**config.mk**
```make
export PLATFORM = asap7
export DESIGN_NAME = serial_subtractor
export DESIGN_NICKNAME = d
export VERILOG_FILES = /design/src/rtl/serial_subtractor.sv
export SDC_FILE = /design/constraint.sdc
export NUM_CORES = 1
export LEC_CHECK = 0
export CAP_MARGIN = 20
export CORE_MARGIN = 1.5
export CORE_UTILIZATION = 62
export CORNER = TC
export DETAILED_ROUTE_END_ITERATION = 8
export DONT_BUFFER_PORTS = 1
export PLACE_DENSITY_LB_ADDON = 0.25
export SYNTH_ARGS = -nofsm -noshare
export SYNTH_HDL_FRONTEND = slang
export SYNTH_SLANG_ARGS = --single-unit
export TNS_END_PERCENT = 10
```
**constraint.sdc**
```tcl
# times in ps, capacitances in fF
create_clock -name clk -period 370 [get_ports clk]
set_clock_uncertainty 10 [all_clocks]
set_input_delay 0 -clock clk [delete_from_list [all_inputs] [get_ports clk]]
set_output_delay 0 -clock clk [all_outputs]
set_load 5 [all_outputs]
```
**src/rtl/serial_subtractor.sv**
```systemverilog
// Bit-serial subtractor: diff = a - b - bin, one bit per clock, LSB first.
// A single full-subtractor cell with a registered borrow replaces a WIDTH-bit
// ripple subtractor. Start/busy/done handshake; results held between operations.
//
// Ports:
//   clk, rst       rising-edge clock, asynchronous active-high reset
//   start          operation request, sampled only while idle
//   a, b, bin      minuend, subtrahend, borrow-in (captured on accepted start)
//   busy           high while an operation is running or completing
//   done           one-cycle completion pulse
//   diff           a - b - bin mod 2^WIDTH
//   bout           final borrow (unsigned a < b + bin)
//   ovf            signed two's-complement overflow of a - (b + bin)
module serial_subtractor #(
    parameter int unsigned WIDTH = 8
) (
    input  logic             clk,
    input  logic             rst,
    input  logic             start,
    input  logic [WIDTH-1:0] a,
    input  logic [WIDTH-1:0] b,
    input  logic             bin,
    output logic             busy,
    output logic             done,
    output logic [WIDTH-1:0] diff,
    output logic             bout,
    output logic             ovf
);

    localparam int unsigned    CNT_W    = (WIDTH > 1) ? $clog2(WIDTH) : 1;
    localparam logic [CNT_W-1:0] CNT_LAST = CNT_W'(WIDTH - 1);

    typedef enum logic [1:0] {
        S_IDLE = 2'd0,
        S_RUN  = 2'd1,
        S_DONE = 2'd2
    } state_t;

    state_t             r_state;
    state_t             w_state_nxt;
    logic               w_accept;
    logic               w_last;

    logic [WIDTH-1:0]   r_a_sh;
    logic [WIDTH-1:0]   r_b_sh;
    // Holds the WIDTH-1 bits produced so far; the bit of the current step completes it.
    logic [WIDTH-2:0]   r_res;
    logic               r_brw;
    logic [CNT_W-1:0]   r_cnt;
    logic               r_a_msb;
    logic               r_b_msb;

    logic               r_busy;
    logic               r_done;
    logic [WIDTH-1:0]   r_diff;
    logic               r_bout;
    logic               r_ovf;

    logic               w_d;
    logic               w_brw_nxt;
    logic [WIDTH-1:0]   w_res_nxt;

    // Full-subtractor cell on the current LSBs
    assign w_d       = r_a_sh[0] ^ r_b_sh[0] ^ r_brw;
    assign w_brw_nxt = (~r_a_sh[0] & r_b_sh[0]) | (~r_a_sh[0] & r_brw) | (r_b_sh[0] & r_brw);
    assign w_res_nxt = {w_d, r_res};

    // State register
    always_ff @(posedge clk or posedge rst) begin
        if (rst) begin
            r_state <= S_IDLE;
        end else begin
            r_state <= w_state_nxt;
        end
    end

    // Next-state decode
    always_comb begin
        w_state_nxt = r_state;
        w_accept    = 1'b0;
        w_last      = 1'b0;
        case (r_state)
            S_IDLE: begin
                if (start) begin
                    w_accept    = 1'b1;
                    w_state_nxt = S_RUN;
                end
            end
            S_RUN: begin
                if (r_cnt == CNT_LAST) begin
                    w_last      = 1'b1;
                    w_state_nxt = S_DONE;
                end
            end
            S_DONE: begin
                w_state_nxt = S_IDLE;
            end
            default: begin
                w_state_nxt = S_IDLE;
            end
        endcase
    end

    // Datapath and registered outputs
    always_ff @(posedge clk or posedge rst) begin
        if (rst) begin
            r_a_sh  <= '0;
            r_b_sh  <= '0;
            r_res   <= '0;
            r_brw   <= 1'b0;
            r_cnt   <= '0;
            r_a_msb <= 1'b0;
            r_b_msb <= 1'b0;
            r_busy  <= 1'b0;
            r_done  <= 1'b0;
            r_diff  <= '0;
            r_bout  <= 1'b0;
            r_ovf   <= 1'b0;
        end else begin
            r_busy <= (w_state_nxt != S_IDLE);
            r_done <= w_last;
            if (w_accept) begin
                r_a_sh  <= a;
                r_b_sh  <= b;
                r_res   <= '0;
                r_brw   <= bin;
                r_cnt   <= '0;
                r_a_msb <= a[WIDTH-1];
                r_b_msb <= b[WIDTH-1];
            end else if (r_state == S_RUN) begin
                r_a_sh <= r_a_sh >> 1;
                r_b_sh <= r_b_sh >> 1;
                r_res  <= w_res_nxt[WIDTH-1:1];
                r_brw  <= w_brw_nxt;
                r_cnt  <= w_last ? '0 : r_cnt + CNT_W'(1);
            end
            if (w_last) begin
                r_diff <= w_res_nxt;
                r_bout <= w_brw_nxt;
                // Overflow only possible when operand signs differ and the result sign leaves a's
                r_ovf  <= (r_a_msb != r_b_msb) & (w_d != r_a_msb);
            end
        end
    end

    assign busy = r_busy;
    assign done = r_done;
    assign diff = r_diff;
    assign bout = r_bout;
    assign ovf  = r_ovf;

endmodule

```
# Yosys cells after proc, flatten, opt, wreduce, memory -nomap -nowiden
# Cells that the tools add are included.
# totals
out_inout_bits	12
in_bits	20
register_bits	43
word_cells	48
# op_classes
n_addsub	1
n_mux	18
reduce_logical	3
eq_ne	4
n_bitwise	9
# op_table
op	count
2-to-1 mux 8 bit	4
2-to-1 mux 7 bit	2
2-to-1 mux 3 bit	3
2-to-1 mux 1 bit	6
bitwise AND 1 bit	4
2-to-1 mux 2 bit	2
one-hot mux 2 bit (2 select lines)	1
nonzero test 2 bit	2
adder 3 x 1 -> 3 bit, second input constant	1
== test 3 bit, second input constant	1
== test 2 x 1 -> 1 bit, second input constant	1
logical NOT 2 bit	1
!= test 1 bit	2
bitwise OR 1 bit	2
XOR 1 bit	2
inverter 1 bit	1

# Depth between registers and ports, before layout
# Gate-level depths: netlist (run 1).
# depth
ltp_word	6
ltp_mapped	5
depth_no_buf	5

# Least setup slack after synthesis (run 1)
# No wires, ideal clock.
# synth_timing
kind	register to register
startpoint	register r_brw
endpoint	register r_ovf (netlist: ovf)
stages_incl_launch_ff	6
n_path_buf	0
setup_slack_ps	93.8
arrival_ps	241.6
period_less_slack_ps	276.2
required_time_ps	335.4
setup_time_ps	24.6
path_cell_list	DFFASRHQNx1 -> INVx1 -> FAx1 -> OR3x1 -> OA211x2 -> AOI21x1
# synth_via
elab_chain_cells	3
# synth_lines
element	line_no	text
from (decl)	48	logic r_brw;
from (signal assigned)	126	r_brw <= bin;
from (signal assigned)	134	r_brw <= w_brw_nxt;
XOR 1 bit	64	assign w_d = r_a_sh[0] ^ r_b_sh[0] ^ r_brw;
named net w_d	59	logic w_d;
!= test 1 bit	141	r_ovf <= (r_a_msb != r_b_msb) & (w_d != r_a_msb);
bitwise AND 1 bit	141	
to (signal assigned)	141	
to (decl)	57	logic r_ovf;
# The timed path passes the listed nets, and every way through them passes these cells.
# A chain may end at the register's enable or synchronous reset.

# Worst setup path after layout (run 1)
# layout_timing
startpoint	register r_state[0]
endpoint	register r_b_sh[2]
# layout_via
elab_chain_cells	3
elab_cells_between_ends	5
classes_between	1 x eq/ne; 2 x mux; 2 x reduce/logical
# layout_lines
element	line_no	text
from (decl)	39	state_t r_state;
from (signal assigned)	73	r_state <= w_state_nxt;
logical NOT 2 bit	82	case (r_state)
2-to-1 mux 1 bit	82	
2-to-1 mux 8 bit / nonzero test 2 bit (equally long branches)	n/a	
to (signal assigned)	132	r_b_sh <= r_b_sh >> 1;
to (decl)	45	logic [WIDTH-1:0] r_b_sh;
# Parallel ways exist; a longest one is shown, timed or not.

==> results of run 1 <==
-- metrics by stage --
step	std cells	utilization, %	setup slack, ps	power, mW
final	354	82.52	49.55	0.6627
after global routing	354	82.52	43.63	0.6793
after CTS	354	82.52	57.72	0.6482
after detailed placement	273	69.54	71.66	0.5292
after global placement	273	69.54	80.90	0.5236
after floorplan	229	-	93.79	0.5102
-- cells in the mapped netlist --
library cell	number	share of area, %
DFFASRHQNx1	42	54
INVx1	35	5.2
AO21x1	19	5.6
OAI22x1	17	8.4
AO22x1	12	5.3
NAND2x1	12	3.6
OA21x2	11	3.8
BUFx2	6	1.5
AND3x1	5	1.5
AO32x1	4	1.6
AOI22x1	3	1.5
BUFx3	2	0.59
NOR2x1	2	0.59
OR2x2	2	0.59
OR3x1	2	0.59
AND2x2	1	0.30
AND2x4	1	0.49
AO221x1	1	0.49
AOI21x1	1	0.39
BUFx12f	1	0.89
FAx1	1	0.69
INVx2	1	0.20
INVx3	1	0.25
INVx4	1	0.30
NAND2x2	1	0.49
OA211x2	1	0.39
OAI21x1	1	0.39
OR5x2	1	0.44
TIEHIx1	1	0.15
-- final cells by class --
type,instances,area (sq um)
repair buffers,76,5.584
multi-input cells,98,10.96
inverters,38,1.750
tie cells,42,1.837
fillers,185,8.092
well taps,50,1.458
clock buffers,6,0.5395
clock inverters,2,0.1458
flip-flops and latches,42,15.92
-- worst min-delay path by stage --
stage	cells after the start	endpoint	start	slack, ps
finish	5	r_b_msb$_DFFE_PP0P_	b[7]	2
global route	5	r_b_msb$_DFFE_PP0P_	b[7]	0.8
CTS	5	r_b_msb$_DFFE_PP0P_	b[7]	1
detailed placement	1	r_b_msb$_DFFE_PP0P_	b[7]	1
global placement	1	r_b_msb$_DFFE_PP0P_	b[7]	1
floorplan	1	r_a_msb$_DFFE_PP0P_	a[7]	0.7
-- registers in the layout, summed over array words and instances, names as in the netlist --
| register | count |
|---|---|
| bout | 1 |
| busy | 1 |
| diff | 8 |
| done | 1 |
| ovf | 1 |
| r_a_msb | 1 |
| r_a_sh | 8 |
| r_b_msb | 1 |
| r_b_sh | 8 |
| r_brw | 1 |
| r_cnt | 3 |
| r_res | 7 |
| r_state | 1 |
-- metal layers --
layer | wire [microns] | vias to the layer above
M1 | - | 824
M2 | 194 | 1236
M3 | 382 | 207
M4 | 69 | 28
M5 | 25 | 0
M6 | 0 | 0
M7 | 0 | -
-- cells by family (layout without fill, tap and decap cells) --
kind of cell | Yosys count | in the layout | share of synthesized area (%)
AOI/OAI and AO/OA | 70 | 70 | 27.87
other | 1 | 42 | 0.1480
and+or+nand+nor | 27 | 27 | 8.535
adders and majority gates | 1 | 1 | 0.6907
DFF | 42 | 42 | 53.87
buffers and inverters | 47 | 122 | 8.880
-- power groups by stage --
| stage | Clock [mW] | Sequential, mW | Combinational, mW |
|---|---|---|---|
| 6_report | 0.0709 | 0.268 | 0.324 |
| 5_1_grt | 0.0742 | 0.271 | 0.334 |
| 4_1_cts | 0.0696 | 0.266 | 0.313 |
| 3_5_place_dp | 0 | 0.271 | 0.258 |
| 3_3_place_gp | 0 | 0.270 | 0.254 |
| 2_1_floorplan | 0 | 0.263 | 0.248 |
-- worst register-to-register path, stage delays in order, from the launching register on --
cell and delay [ps]:
DFFASRHQNx1 106, INVx1 59, NAND2x2 48, OAI22x1 41
AO21x1 23, BUFx2 18
==> flow_metrics.tcl, run 1 <==
set metrics [dict create \
    status "finished clean" \
    io_buffers 0 \
    worst_stage_delay_on_the_critical_path_ps 106 \
    critical-path-top-delay-family "flip-flops" \
    grt_start_max_net_pins 43 \
    dr.first_iter.drc_count 30 \
    numCtsBuffers 5 \
    core.rowCount 25 \
    grt_first_pass_wirelength_mm 1.062 \
    switchingPower_mw 0.2761 \
    worstPathArrival_ps 351 \
    cts.sink_count 42 \
    cts_hold_fix_bufs 73 \
    worstRegToRegCells 5 \
    worst-path-max-fanout 17 \
    maxSlewHeadroom_pct 43.04 \
    most-common-layout-cells "BUFx2 (78), DFFASRHQNx1 (42), TIEHIx1 (42)" \
    holdWs_ps 1.801 \
    dieWidth_microns 9.904 \
    post_route_cells_drive_above_1_share_pct 34.54 \
    max_freq_ghz 3.121 \
    worst_skew_pair.late_latency_ps 56 \
    grt_busiest_layer "M3" \
    area_growth_syn_to_layout_pct 29.25 \
    final_nets 324 \
    worst-r2r-setup-slack_ps 50 \
    ys_seq_area_share_pct 53.87 \
    max_cap_violations 0 \
    p_seq_share_pct 40.4 \
    tritoncts_clock_tree "done" \
    ant_nets 0 \
    crit-reg2reg-launch "r_state[0]$_DFF_PP0_" \
    ctsHtreeMaxLevel 2 \
    first_global_vias 2190 \
    vias 2295 \
    required_ps 400 \
    placeableCoreArea_sq_um 46.29 \
    starting_utilization_of_the_core_area_pct 63.84 \
    layout_commonest_cell "BUFx2" \
    combinationalPowerShare_pct 48.9 \
    place.gp.congestion 0.4898 \
    power_density_mw_per_mm2 17350 \
    worstSetupEndpoint "r_b_sh[2]$_DFFE_PP0P_" \
    setup_buffers_after_cts 0 \
    synth_seq_cells 42 \
    finalSetupViolCount 0 \
    min-delay-path-class "input pin to flop" \
    io_pins 32 \
    hpwlAfterDp_microns 365.8 \
    syn-mean-instance-area_sq_um 0.1572 \
    share_of_the_clock_period_used_by_the_worst_path_after_layout_pct 86.61 \
    remaining_drc_errors 0 \
    yosysWarnings 1 \
    critical_path_cell_count 5 \
    power.ir.vdd_worst_v 0.003728 \
    crit_type "flop to flop" \
    grt_util_m2_pct 15.63 \
    number_of_buffers_and_inverters_on_the_critical_path 2 \
    slew_viol_final 0 \
    postCtsResizedCells 0 \
    worstSetupStartpoint "r_state[0]$_DFF_PP0_" \
    m4_track_demand_over_resource_pct 2.177 \
    postRouteWirelength_microns 671 \
    netSwitchingFraction_pct 41.66 \
    finalSetupTns_ps 0 \
    m3_usage_pct 20.15 \
    clock_pin_slew_reported_for_the_worst_setup_and_hold_paths_after_clock_tree_synthesis_ps 41 \
    antenna_cells 0 \
    hold_viol 0 \
    startpoint_type "flop" \
    synth.lib_cells_used.distinct 29 \
    cellLeakagePower_nw 24.03 \
    die_y_microns 9.904 \
    internal_power_contribution_mw 0.3866 \
    dieArea_sq_um 98.09 \
    wl_per_cell_microns 1.895 \
    fin_crit_ps 320.4 \
    detail_route.first_pass.iterations 4 \
    post-route-cell-area_sq_um 38.20 \
    combined_area_of_all_synthesized_cells_sq_um 29.55 \
    global_route.overflow_total 0 \
    cts-root-to-sink-buffers 2 \
    globalRouteTotalUtil_pct 8.405 \
    grt_setup_unrepaired "no" \
    via_per_inst 6.483 \
    r2r-end "r_b_sh[2]$_DFFE_PP0P_" \
    worstPathCellList "INVx1, NAND2x2, OAI22x1, AO21x1, BUFx2" \
    worstMarginPinSlew_ps 182.3 \
    worst_path_max_delay_cell "DFFASRHQNx1" \
    cts_root_buffer "BUFx2" \
    post_place_cell_area_sq_um 32.19 \
    worst_setup_path_end_kind "flop" \
    clockPowerShare_pct 10.7 \
    syn-instance-count 188 \
]
Note: power is estimated with default switching activity, not from simulation.
==> inputs of run 2 (changes only) <==
Settings changed: CORE_ASPECT_RATIO from default to 1.2.
==> run 2 against run 1 <==
Against the previous run: core utilization increased by 0.91 points; setup slack improved by 13 ps; sequential share of layout area increased by 0.11 points; critical path type unchanged; largest cell class unchanged.
==> flow_metrics.tcl, run 2 (synthesis gave the netlist of run 1 again) <==
set metrics [dict create \
    final_nets 319 \
    dieWidth_microns 9.302 \
    antenna_cells 0 \
    min_from "b[4]" \
    maxSlewHeadroom_pct 65.81 \
    worstPathArrival_ps 334 \
    crit_type "flop to flop" \
    cts_root_buffer "BUFx2" \
    layout_commonest_cell "BUFx2" \
    startpoint_type "flop" \
    die_y_microns 10.56 \
    grt_start_max_net_pins 25 \
    grt_setup_unrepaired "no" \
    finalSetupViolCount 0 \
    worst_skew_pair.late_latency_ps 54 \
    ctsHtreeMaxLevel 2 \
    postRouteWirelength_microns 621 \
    area_growth_syn_to_layout_pct 28.91 \
    fin_crit_ps 307.2 \
    slew_viol_final 0 \
    post_route_cells_drive_above_1_share_pct 33.44 \
    power.ir.vdd_worst_v 0.004060 \
    cts-root-to-sink-buffers 2 \
    worstMarginPinSlew_ps 109.4 \
    worstRegToRegCells 5 \
    n_fill_cell 179 \
    layout.area.seq_sq_um 15.92 \
    cellLeakagePower_nw 23.98 \
    crit-reg2reg-launch "r_brw$_DFFE_PP0P_" \
    tritoncts_clock_tree "done" \
    power_density_mw_per_mm2 17360 \
    worst-r2r-setup-slack_ps 63 \
    globalRouteTotalUtil_pct 7.865 \
    hold_viol 0 \
    setup_buffers_after_cts 0 \
    multiInputGateArea_sq_um 10.96 \
    most-common-layout-cells "BUFx2 (73), DFFASRHQNx1 (42), TIEHIx1 (42)" \
    required_ps 397 \
    remaining_drc_errors 0 \
    placeableCoreArea_sq_um 45.66 \
    finalSetupTns_ps 0 \
    first_global_vias 2204 \
    ant_nets 0 \
    dr.first_iter.drc_count 81 \
    share_of_the_clock_period_used_by_the_worst_path_after_layout_pct 83.02 \
    max_cap_violations 0 \
    worstSetupStartpoint "r_brw$_DFFE_PP0P_" \
    worst-path-max-fanout 4 \
    hpwlAfterDp_microns 388.5 \
    p_total_mw 0.6615 \
    hold_path_depth 5 \
    clock_pin_slew_reported_for_the_worst_setup_and_hold_paths_after_clock_tree_synthesis_ps 36 \
    numCtsBuffers 5 \
    place.gp.congestion 0.5211 \
    wl_per_cell_microns 1.759 \
    vias 2256 \
    grt_first_pass_wirelength_mm 1.014 \
    via_per_inst 6.391 \
    io_buffers 0 \
    r2r-end "ovf$_DFFE_PP0P_" \
    cts.sink_count 42 \
    finalCoreUtilization_pct 83.43 \
    min-delay-path-class "input pin to flop" \
    io_pins 32 \
    starting_utilization_of_the_core_area_pct 64.72 \
    dieArea_sq_um 98.25 \
    detail_route.first_pass.iterations 3 \
    core.rowCount 27 \
    hold_path_end "r_b_sh[4]$_DFFE_PP0P_" \
    worst_setup_path_end_kind "flop" \
    status "finished clean" \
    global_route.overflow_total 0 \
    max_freq_ghz 3.255 \
]
[run 2: cell count changes in the layout (fill, tap and decap cells not counted)]
cell    before  now
BUFx10       0    1
BUFx2       78   73
INVx3        3    1
BUFx3        3    4
[run 2: metrics by stage]
stage / worst slack (ps) / instance area (sq um) / cells / hold slack [ps]
finish: 62.82 / 38.10 / 353 / 2.524
global route: 54.29 / 38.10 / 353 / 1.320
CTS: 66.93 / 37.95 / 351 / 0.7813
detailed placement: 69.81 / 32.40 / 278 / 1.051
global placement: 81.35 / 32.40 / 278 / 1.003
floorplan: 93.79 / 31.35 / 229 / 0.6734
[run 2: worst max path at each step]
stage / slack (ps) / endpoint
3_3_place_gp: 81 / ovf$_DFFE_PP0P_
3_5_place_dp: 70 / ovf$_DFFE_PP0P_
2_1_floorplan: 94 / ovf$_DFFE_PP0P_
6_report: 63 / ovf$_DFFE_PP0P_
4_1_cts: 67 / ovf$_DFFE_PP0P_
5_1_grt: 54 / ovf$_DFFE_PP0P_
[run 2: final cells by class]
cell class                      instances  share of cell area, %
Tie cell                               42                  4.822
Sequential cell                        42                  41.79
Timing Repair Buffer                   71                  13.74
Multi-Input combinational cell         98                  28.78
Inverter                               38                  4.592
Clock buffer                            8                  2.143
Tap cell                               54                  4.133
[run 2: layer usage]
| metal | vias to the layer above | track usage [%] | routed length, microns |
|---|---|---|---|
| M1 | 814 | - | - |
| M2 | 1236 | 15.22 | 187 |
| M3 | 182 | 18.11 | 341 |
| M4 | 24 | 2.224 | 65 |
| M5 | 0 | 2.306 | 27 |
| M6 | 0 | 0 | 0 |
| M7 | - | 0 | 0 |
[run 2: worst max-delay path, stage by stage (launching register included)]
cell and delay (ps):
DFFASRHQNx1 73, INVx1 23, FAx1 88, OR3x1 45
OA211x2 37, AOI21x1 13
[run 2: what timing repair did]
action	4_1_cts	5_1_grt
resized for setup	0	0
endpoints found under the hold margin	40	2
hold buffers	65	2
[run 2: where the power goes]
part | leakage (nW) | switching (mW) | internal [mW] | total [mW]
combinational | 15.9 | 0.172 | 0.147 | 0.318
sequential | 7.16 | 0.0522 | 0.212 | 0.265
clock | 0.955 | 0.0418 | 0.0367 | 0.0785
total | 24.0 | 0.266 | 0.396 | 0.661
==> inputs of run 3 (changes only) <==
Settings changed: CORE_UTILIZATION 62 to 56.
Clock period 370 ps to 270 ps, I/O delays scaled along.
==> run 3 against run 2 <==
Against the previous run: routed wire length is 2.1% lower; power is 32% higher; largest cell class unchanged; final cell count is 3.7% higher; largest power group unchanged; setup slack worse by 53 ps; sequential power is 37% higher; critical endpoint unchanged.
==> flow_metrics.tcl, run 3 (synthesis gave the netlist of run 1 again) <==
set metrics [dict create \
    max_freq_ghz 3.847 \
    numCtsBuffers 5 \
    fin_crit_ps 259.9 \
    crit-reg2reg-launch "r_b_sh[0]$_DFFE_PP0P_" \
    maxSlewHeadroom_pct 40.96 \
    tritoncts_clock_tree "done" \
    global_route.overflow_total 0 \
    most-common-layout-cells "BUFx2 (76), DFFASRHQNx1 (42), TIEHIx1 (42)" \
    power_density_mw_per_mm2 22400 \
    worstPathCellList "INVx1, FAx1, BUFx3, NAND2x1, OA211x2, AOI21x1" \
    area_growth_syn_to_layout_pct 32.02 \
    hpwlAfterDp_microns 355.9 \
    grt_util_m2_pct 14.36 \
    m4_track_demand_over_resource_pct 2.027 \
    p_total_mw 0.8738 \
    die_y_microns 10.96 \
    worstSetupEndpoint "ovf$_DFFE_PP0P_" \
    place.gp.congestion 0.5287 \
    cts-root-to-sink-buffers 2 \
    remaining_drc_errors 0 \
    starting_utilization_of_the_core_area_pct 57.29 \
    detail_route.wirelength.m2_microns 188 \
    io_buffers 0 \
    first_global_vias 2111 \
    max_cap_violations 0 \
    status "finished clean" \
    slew_viol_final 0 \
    hold_viol 0 \
    placeableCoreArea_sq_um 51.58 \
    worstRegToRegCells 6 \
    grt_setup_unrepaired "no" \
    r2r-end "ovf$_DFFE_PP0P_" \
    antenna_cells 0 \
    crit_type "flop to flop" \
    post_route_cells_drive_above_1_share_pct 36.04 \
    m3_usage_pct 16.38 \
    io_pins 32 \
    worst_path_max_delay_cell "DFFASRHQNx1" \
    dr.first_iter.drc_count 40 \
    required_ps 295 \
    hold_path_depth 6 \
    finalSetupViolCount 0 \
    globalRouteTotalUtil_pct 7.341 \
    ant_nets 0 \
    routed-wl-m3_microns 337 \
    post-route-cell-area_sq_um 39.02 \
    share_of_the_clock_period_used_by_the_worst_path_after_layout_pct 96.27 \
    finalSetupTns_ps 0 \
    worst_setup_path_end_kind "flop" \
    layout_commonest_cell "BUFx2" \
    final_nets 328 \
    layout.area.seq_sq_um 15.92 \
    dieArea_sq_um 105.5 \
    m4_wire_length_microns 56 \
    grt_busiest_layer "M3" \
    detail_route.first_pass.iterations 4 \
    worst-path-max-fanout 3 \
    grt_first_pass_wirelength_microns 979 \
    multiInputGateArea_sq_um 10.96 \
    worstMarginPinSlew_ps 188.9 \
    grt_start_max_net_pins 43 \
    wl_per_cell_microns 1.661 \
    cts_root_buffer "BUFx2" \
    worstPathArrival_ps 285 \
    cts.sink_count 42 \
    min-delay-path-class "input pin to flop" \
    worst_skew_pair.late_latency_ps 54 \
    core.rowCount 29 \
    worst_stage_delay_on_the_critical_path_ps 62 \
    worst-r2r-setup-slack_ps 10 \
    n_fill_cell 247 \
    postRouteWirelength_microns 608 \
    worstSetupStartpoint "r_b_sh[0]$_DFFE_PP0P_" \
    vias 2230 \
    cellLeakagePower_nw 24.65 \
    startpoint_type "flop" \
    ctsHtreeMaxLevel 2 \
    clock_pin_slew_reported_for_the_worst_setup_and_hold_paths_after_clock_tree_synthesis_ps 38 \
    post_place_cell_area_sq_um 32.97 \
    dieWidth_microns 9.631 \
    via_per_inst 6.093 \
    power.ir.vdd_worst_v 0.005413 \
]
run 3: how the worst min path moves through the flow:
stage | startpoint | to
2_1_floorplan | a[7] | r_a_msb$_DFFE_PP0P_
3_3_place_gp | b[7] | r_b_msb$_DFFE_PP0P_
3_5_place_dp | b[7] | r_b_msb$_DFFE_PP0P_
4_1_cts | bin | r_brw$_DFFE_PP0P_
5_1_grt | a[5] | r_a_sh[5]$_DFFE_PP0P_
6_report | a[5] | r_a_sh[5]$_DFFE_PP0P_
run 3: critical path: cells and delay by family, from the launching register on:
kind,cells,cell delay (ps)
buf+inv,2,53
compound gates,2,47
simple gates,1,9
flops,1,62
fa+ha+maj,1,60
run 3: stage by stage:
step	hold slack (ps)	setup WS (ps)	utilization, %	instances
after global placement	1.071	10.58	63.91	287
after detailed placement	1.282	7.869	63.91	287
final	3.517	10.07	75.64	366
after CTS	0.1088	3.481	75.10	363
after floorplan	0.6734	-3.907	-	229
after global routing	0.04124	0.7969	75.64	366
run 3: cell type report:
type	instances	area share, %
Sequential cell	42	40.81
Multi-Input combinational cell	98	28.10
Timing Repair Buffer	80	15.40
Tie cell	42	4.709
Inverter	38	4.559
Tap cell	58	4.335
Clock buffer	8	2.093
run 3: metal layers:
layer  up-vias  part of all wire (%)
M1         832                     -
M2        1215                    31
M3         155                    55
M4          28                   9.2
M5           0                   4.3
M6           0                     0
M7           -                     0
run 3: timing repair:
item / 4_1_cts / 5_1_grt
hold endpoints to repair: 63 / 2
setup buffers: 0 / 1
endpoints found under the setup margin: 0 / 12
hold buffers: 68 / 2
resized for setup: 0 / 2
run 3: where the power goes:
| part | total (mW) | internal (mW) | leakage [nW] | switching (mW) |
|---|---|---|---|---|
| Combinational | 0.404 | 0.183 | 16.5 | 0.221 |
| Sequential | 0.363 | 0.291 | 7.16 | 0.0714 |
| Clock | 0.107 | 0.0503 | 0.955 | 0.0568 |
| Total | 0.874 | 0.525 | 24.6 | 0.349 |
